<file path="config.mk">
export PLATFORM = asap7
export DESIGN_NAME = tone_clk_divider
export DESIGN_NICKNAME = d
export VERILOG_FILES = /design/src/rtl/tone_clk_divider.sv
export SDC_FILE = /design/constraint.sdc
export NUM_CORES = 1
export LEC_CHECK = 0
export ABC_AREA = 1
export BUFFER_PORTS_ARGS = -buffer_cell BUFx2_ASAP7_75t_R
export CAP_MARGIN = 20
export CORE_UTILIZATION = 67
export CORNER = BC
export CTS_BUF_LIST = BUFx16f_ASAP7_75t_R
export CTS_CLUSTER_DIAMETER = 15
export DETAILED_ROUTE_END_ITERATION = 8
export HOLD_SLACK_MARGIN = 5.0
export PLACE_DENSITY = 0.9
export SLEW_MARGIN = 30
export SYNTH_ARGS = -nofsm -noshare
export SYNTH_HDL_FRONTEND = slang
export SYNTH_SLANG_ARGS = --single-unit
</file>
<file path="constraint.sdc">
# times in ps, capacitances in fF
create_clock -name clk -period 915 [get_ports clk]
set_clock_uncertainty 5 [all_clocks]
set_input_delay 45.75 -clock clk [delete_from_list [all_inputs] [get_ports clk]]
set_output_delay 45.75 -clock clk [all_outputs]
set_load 5 [all_outputs]
</file>
<file path="src/rtl/tone_clk_divider.sv">
// -----------------------------------------------------------------------------
// tone_clk_divider
//
// Runtime-programmable square-wave divider for the audio path. The tone output
// toggles every `half` enabled clock cycles. New half-periods arrive from the
// note sequencer through a ready/valid style load. They are held as pending
// and take effect only at a half-period boundary, so the output never glitches.
// A half-period of 0 mutes the output.
//
// Ports:
//   clk        in   system clock, rising edge
//   rst        in   asynchronous active-high reset
//   en         in   run enable; low freezes the counter and holds tone_out
//   div_load   in   load strobe, taken only while div_ready is high
//   div_value  in   requested half-period in cycles (0 = mute)
//   div_ready  out  high when no load is pending
//   tone_out   out  registered square wave
//   tick       out  registered one-cycle pulse on every tone_out toggle
// -----------------------------------------------------------------------------
module tone_clk_divider #(
  parameter int          WIDTH        = 22,
  parameter int unsigned DEFAULT_HALF = 1493
) (
  input  logic             clk,
  input  logic             rst,
  input  logic             en,
  input  logic             div_load,
  input  logic [WIDTH-1:0] div_value,
  output logic             div_ready,
  output logic             tone_out,
  output logic             tick
);

  logic [WIDTH-1:0] r_cnt;
  logic [WIDTH-1:0] r_half;
  logic [WIDTH-1:0] r_pend;
  logic             r_pend_v;
  logic             r_tone;
  logic             r_tick;

  logic [WIDTH-1:0] w_half_m1;
  logic             w_mute;
  logic             w_boundary;
  logic             w_accept;

  // half-1 is only meaningful when half != 0; the mute branch never uses it.
  assign w_half_m1  = r_half - {{(WIDTH-1){1'b0}}, 1'b1};
  assign w_mute     = (r_half == '0);
  assign w_boundary = !w_mute && en && (r_cnt == w_half_m1);
  // A load that arrives while a value is already pending is ignored.
  assign w_accept   = div_load && !r_pend_v;

  always_ff @(posedge clk or posedge rst) begin
    if (rst) begin
      r_cnt    <= '0;
      r_half   <= WIDTH'(DEFAULT_HALF);
      r_pend   <= '0;
      r_pend_v <= 1'b0;
      r_tone   <= 1'b0;
      r_tick   <= 1'b0;
    end else begin
      r_tick <= 1'b0;

      if (w_mute) begin
        r_cnt  <= '0;
        r_tone <= 1'b0;
        // While muted, a pending value is taken on the very next cycle,
        // independent of en.
        if (r_pend_v) begin
          r_half   <= r_pend;
          r_pend_v <= 1'b0;
        end
      end else if (en) begin
        if (w_boundary) begin
          r_cnt <= '0;
          if (r_pend_v) begin
            r_half   <= r_pend;
            r_pend_v <= 1'b0;
            if (r_pend == '0) begin
              // Entering mute: force low, strobe only if the level changes.
              r_tone <= 1'b0;
              r_tick <= r_tone;
            end else begin
              r_tone <= ~r_tone;
              r_tick <= 1'b1;
            end
          end else begin
            r_tone <= ~r_tone;
            r_tick <= 1'b1;
          end
        end else begin
          r_cnt <= r_cnt + {{(WIDTH-1){1'b0}}, 1'b1};
        end
      end

      // Capture uses the pre-edge pend_v, so a value taken in the same cycle
      // as a boundary waits for the following boundary.
      if (w_accept) begin
        r_pend   <= div_value;
        r_pend_v <= 1'b1;
      end
    end
  end

  assign div_ready = !r_pend_v;
  assign tone_out  = r_tone;
  assign tick      = r_tick;

endmodule

</file>
Yosys cells after proc, flatten, opt, wreduce, memory -nomap -nowiden
Index checks and enable logic that the tools add are counted.
{"block": "op_classes", "addsub": 2, "eq_ne": 1, "n_mux": 21, "n_bitwise": 1, "n_reduce_logical": 13}
{"cell": "$mux W22", "count": 7}
{"cell": "$logic_not A22 Y1", "count": 2}
{"cell": "$add A22 B1 Y22 const B", "count": 1}
{"cell": "$eq A22 B22 Y1", "count": 1}
{"cell": "$sub A22 B1 Y22 const B", "count": 1}
{"cell": "$mux W1", "count": 14}
{"cell": "$reduce_bool A3 Y1", "count": 2}
{"cell": "$reduce_and A2 Y1", "count": 2}
{"cell": "$reduce_bool A2 Y1", "count": 2}
{"cell": "$logic_and A1 B1 Y1", "count": 3}
{"cell": "$logic_not A1 Y1", "count": 2}
{"cell": "$not A1 Y1", "count": 1}
{"block": "totals", "regBits": 69, "input_bits": 26, "out_inout_bits": 3, "wordCells": 44}

Depth between registers and ports, before layout
{"block": "logic_depth", "depth_word": 8, "depth_mapped": 15, "ltp_nobuf": 14}

Least setup slack after synthesis
Ideal clock, no wire load.
{"block": "synth_path", "path_type": "reg2reg", "start": "reg r_half[1]", "end": "reg r_half[12]", "setup_ps": 15.0, "arrival_ps": 311.7, "t_required_ps": 895.0, "slack_ps": 583.3, "path_stages_with_launch": 13, "n_path_buf": 1, "period_less_slack_ps": 331.7, "cell_sequence": "DFFASRHQNx1 -> NAND2x2 -> NOR2x2 -> NAND2x2 -> NOR3x2 -> XOR2x2 -> INVx1 -> NAND2x1 -> NOR3x1 -> AOI21x1 -> BUFx6f -> OAI21x1 -> NAND2x2"}
{"block": "synth_via", "elab_chain_len": 6, "elab_cells_between_ends": 10, "cone_classes": "1 x add/sub; 1 x eq/ne; 1 x mux; 7 x reduce/logical"}
{"item": "from (decl)", "line": "35", "text": "logic [WIDTH-1:0] r_half;"}
{"item": "from (signal assigned)", "line": "56", "text": "r_half <= WIDTH'(DEFAULT_HALF);"}
{"item": "from (signal assigned)", "line": "70", "text": "r_half <= r_pend;"}
{"item": "from (signal assigned)", "line": "77", "text": "r_half <= r_pend;"}
{"item": "parallel branches: the longest is 6 deep, another holds $sub A22 B1 Y22"}
Several ways; the timed one is not identified.
A chain may end at the register's enable or synchronous reset.

Worst setup path after layout
{"block": "layout_path", "start": "reg r_half[1]", "end": "reg r_half[6]"}
The elaborated chain is that of the path after synthesis.

==> reports/metrics.yaml <==
synth:
  synth_cell_types: 34
  yosysMostFrequentCell: "INVx1"
  synthArstFlopShare_pct: 100
  synthTopCellsByCount: "INVx1 (100), DFFASRHQNx1 (69), NOR2x1 (64)"
  netlist_instances: 568
  avgSynthCellArea_um2: 0.136
  yosys_warnings: 1
  ys_ff_latch: 69
  synth-main-ff-cell: "DFFASRHQNx1"
  ys_seq_area_share_pct: 33.9
  synth_top_area_share_pct: 33.9
  yosys-top-cells-area: "DFFASRHQNx1 (34%), NOR2x1 (7.3%), NAND3x1 (7.1%), XOR2x2 (6.9%), NAND2x1 (6.0%)"
  yosysTopAreaCell: "DFFASRHQNx1"
  syn_area_um2: 77.1
worst_setup_path:
  cp_common_cell: "NAND2x2"
  worst_ep_arrival_time_ps: 403
  critPathTopFamily: "simple AND/OR/NAND/NOR gates"
  slowest_delay_ps: 55
  start_kind: "flip-flop"
  slowest_stage: "DFFASRHQNx1"
  path_class: "flip-flop to flip-flop"
  cp_max_fo: 31
  cp-end-kind: "flip-flop"
  cp_cell_sequence: "NAND2x2 > NOR2x2 > NAND2x2 > NOR3x2 > AND2x2 > XOR2x2 > INVx1 > NAND3x1 > OAI21x1 > BUFx3 > NAND3x1 > NAND2x2"
  critical_path_required_ps: 941
  cp_num_buf_inv: 2
clock_tree:
  cts_buffer_depth: 2
  htreeDepth: 3
  hold_buffers: 0
  ctsResizeCount: 0
  postCtsSetupBuffers: 0
  cts_made_buffers: 9
  clockRootBuffer: "BUFx16f"
  clkSlewWorstSetupHoldPaths_ps: 10
  clk-insertion-delay-late_ps: 38
  cts_tree: "done"
  cts_sinks: 69
global_route:
  grt_pass1_vias: 4861
  grt_pass1_wl_um: 2340
  grt.total_usage_pct: 11.1
  grt_max_degree: 70
  overflow: 0
routing:
  num_vias: 5060
  ant_nets: 0
  wire_per_inst_um: 1.89
  first_pass_iters: 5
  avgViaCountPerCell: 6.76
  drtIter0Drc: 71
  drc: 0
  drt-total-wl_um: 1420
die:
  fp.coreArea_um2: 113
  die_area_um2: 162
  io_pins: 29
  rows: 39
  initial_core_util_pct: 68.5
  die_w_um: 12.7
  die_h_um: 12.7
sta:
  slew_violations: 0
  final_hold_viol_count: 0
  fmax_ghz: 2.65
  finalCritPeriodShare_pct: 41.2
  relSlewSlack_pct: 53.6
  worstMarginPinSlew_ps: 149
  rsz0062_at_grt: "no"
  setup_viol: 0
  fin_crit_ps: 377
  fin_setup_tns_ps: 0
cells_and_area:
  nets: 692
  drive_gt1_share_pct: 22.4
  utilization_pct: 77.8
  syn_to_final_growth_pct: 13.6
  fillers: 416
  antenna_cells: 0
power_and_ir_drop:
  ir_drop_uv: 2200
  p_per_area_nw_per_um2: 4200
  power_leakage_nw: 47.0
  total_power_mw: 0.368
outcome:
  status: "completed"
placement:
  dpl.hpwl_um: 1010
  gp_congestion: 0.605
  io_buffers: 28
job:
  maxCapViolations: 0
min_path:
  hold_class: "primary input to asynchronous set/reset pin"
stage by stage:
step,hold WS (ps),cell area [µm²],worst slack [ps],cells
6_report,13.7,87.6,538,749
2_1_floorplan,36.9,80.1,583,636
3_5_place_dp,40.6,83.6,551,731
4_1_cts,15.0,87.0,547,747
3_3_place_gp,38.6,83.2,556,729
5_1_grt,12.4,87.6,529,749
routing by layer:
metal  vias up  track usage [%]  routed length (µm)
M1        1917                -                   -
M4          31             2.51                 138
M2        2742             23.9                 470
M5           0             2.57                  27
M6           0                0                   0
M3         370             24.6                 782
M7           -                0                   0
report_power, final:
part | internal [mW] | switching (mW)
Sequential | 0.105 | 0.0172
Clock | 0.0926 | 0.0537
Combinational | 0.0502 | 0.0485
Total | 0.248 | 0.119
layout by cell type, fill, tap and decap left out, types with 2 or more instances in the layout:
cell type / count
AND2x2: 13
AND3x1: 16
AND3x2: 3
AND3x4: 10
AND4x1: 6
AND5x1: 4
AO21x1: 34
AOI211x1: 4
AOI21x1: 18
BUFx16f: 11
BUFx2: 28
BUFx3: 3
DFFASRHQNx1: 69
INVx1: 100
INVx2: 3
INVx3: 2
INVx5: 2
NAND2x1: 53
NAND2x2: 21
NAND3x1: 34
NOR2x1: 64
NOR2x2: 4
NOR3x1: 13
OA21x2: 5
OAI21x1: 31
TIEHIx1: 69
XNOR2x2: 8
XOR2x2: 33
state kept, by name, summed over array words and instances, names as in the netlist:
name      cells
r_cnt        22
r_half       22
r_pend       22
r_pend_v      1
tick          1
tone_out      1
kinds of logic after synthesis:
logic type | Yosys count | synth area share, %
AND/OR/NAND/NOR | 245 | 36.3
buffers and inverters | 116 | 7.56
AO/OA/AOI/OAI | 94 | 13.2
flip-flops | 69 | 33.9
XOR/XNOR | 43 | 8.98
other | 1 | 0.0567
worst paths after layout:
kind	depth (start not counted)	from	endpoint	slack (ps)
min reg2reg	1	r_cnt[2]	r_cnt[2]	41
max reg2reg	12	r_half[1]	r_half[6]	538
min in group clk	2	div_value[1]	r_pend[1]	15
max	12	r_half[1]	r_half[6]	538
min	2	rst	r_pend[4]	14
max in group asynchronous	3	rst	r_half[0]	831
layout make-up:
class / instances / area, µm² / share of cell area, %
multi-input combinational: 382 / 45.1 / 51.4
sequential: 69 / 26.2 / 29.9
inverter: 100 / 4.39 / 5.01
timing repair buffer: 35 / 3.30 / 3.76
tie: 69 / 3.02 / 3.45
clock buffer: 9 / 2.89 / 3.30
tap: 78 / 2.27 / 2.60
clock inverter: 7 / 0.510 / 0.583
(Power assumes the default switching activity.)
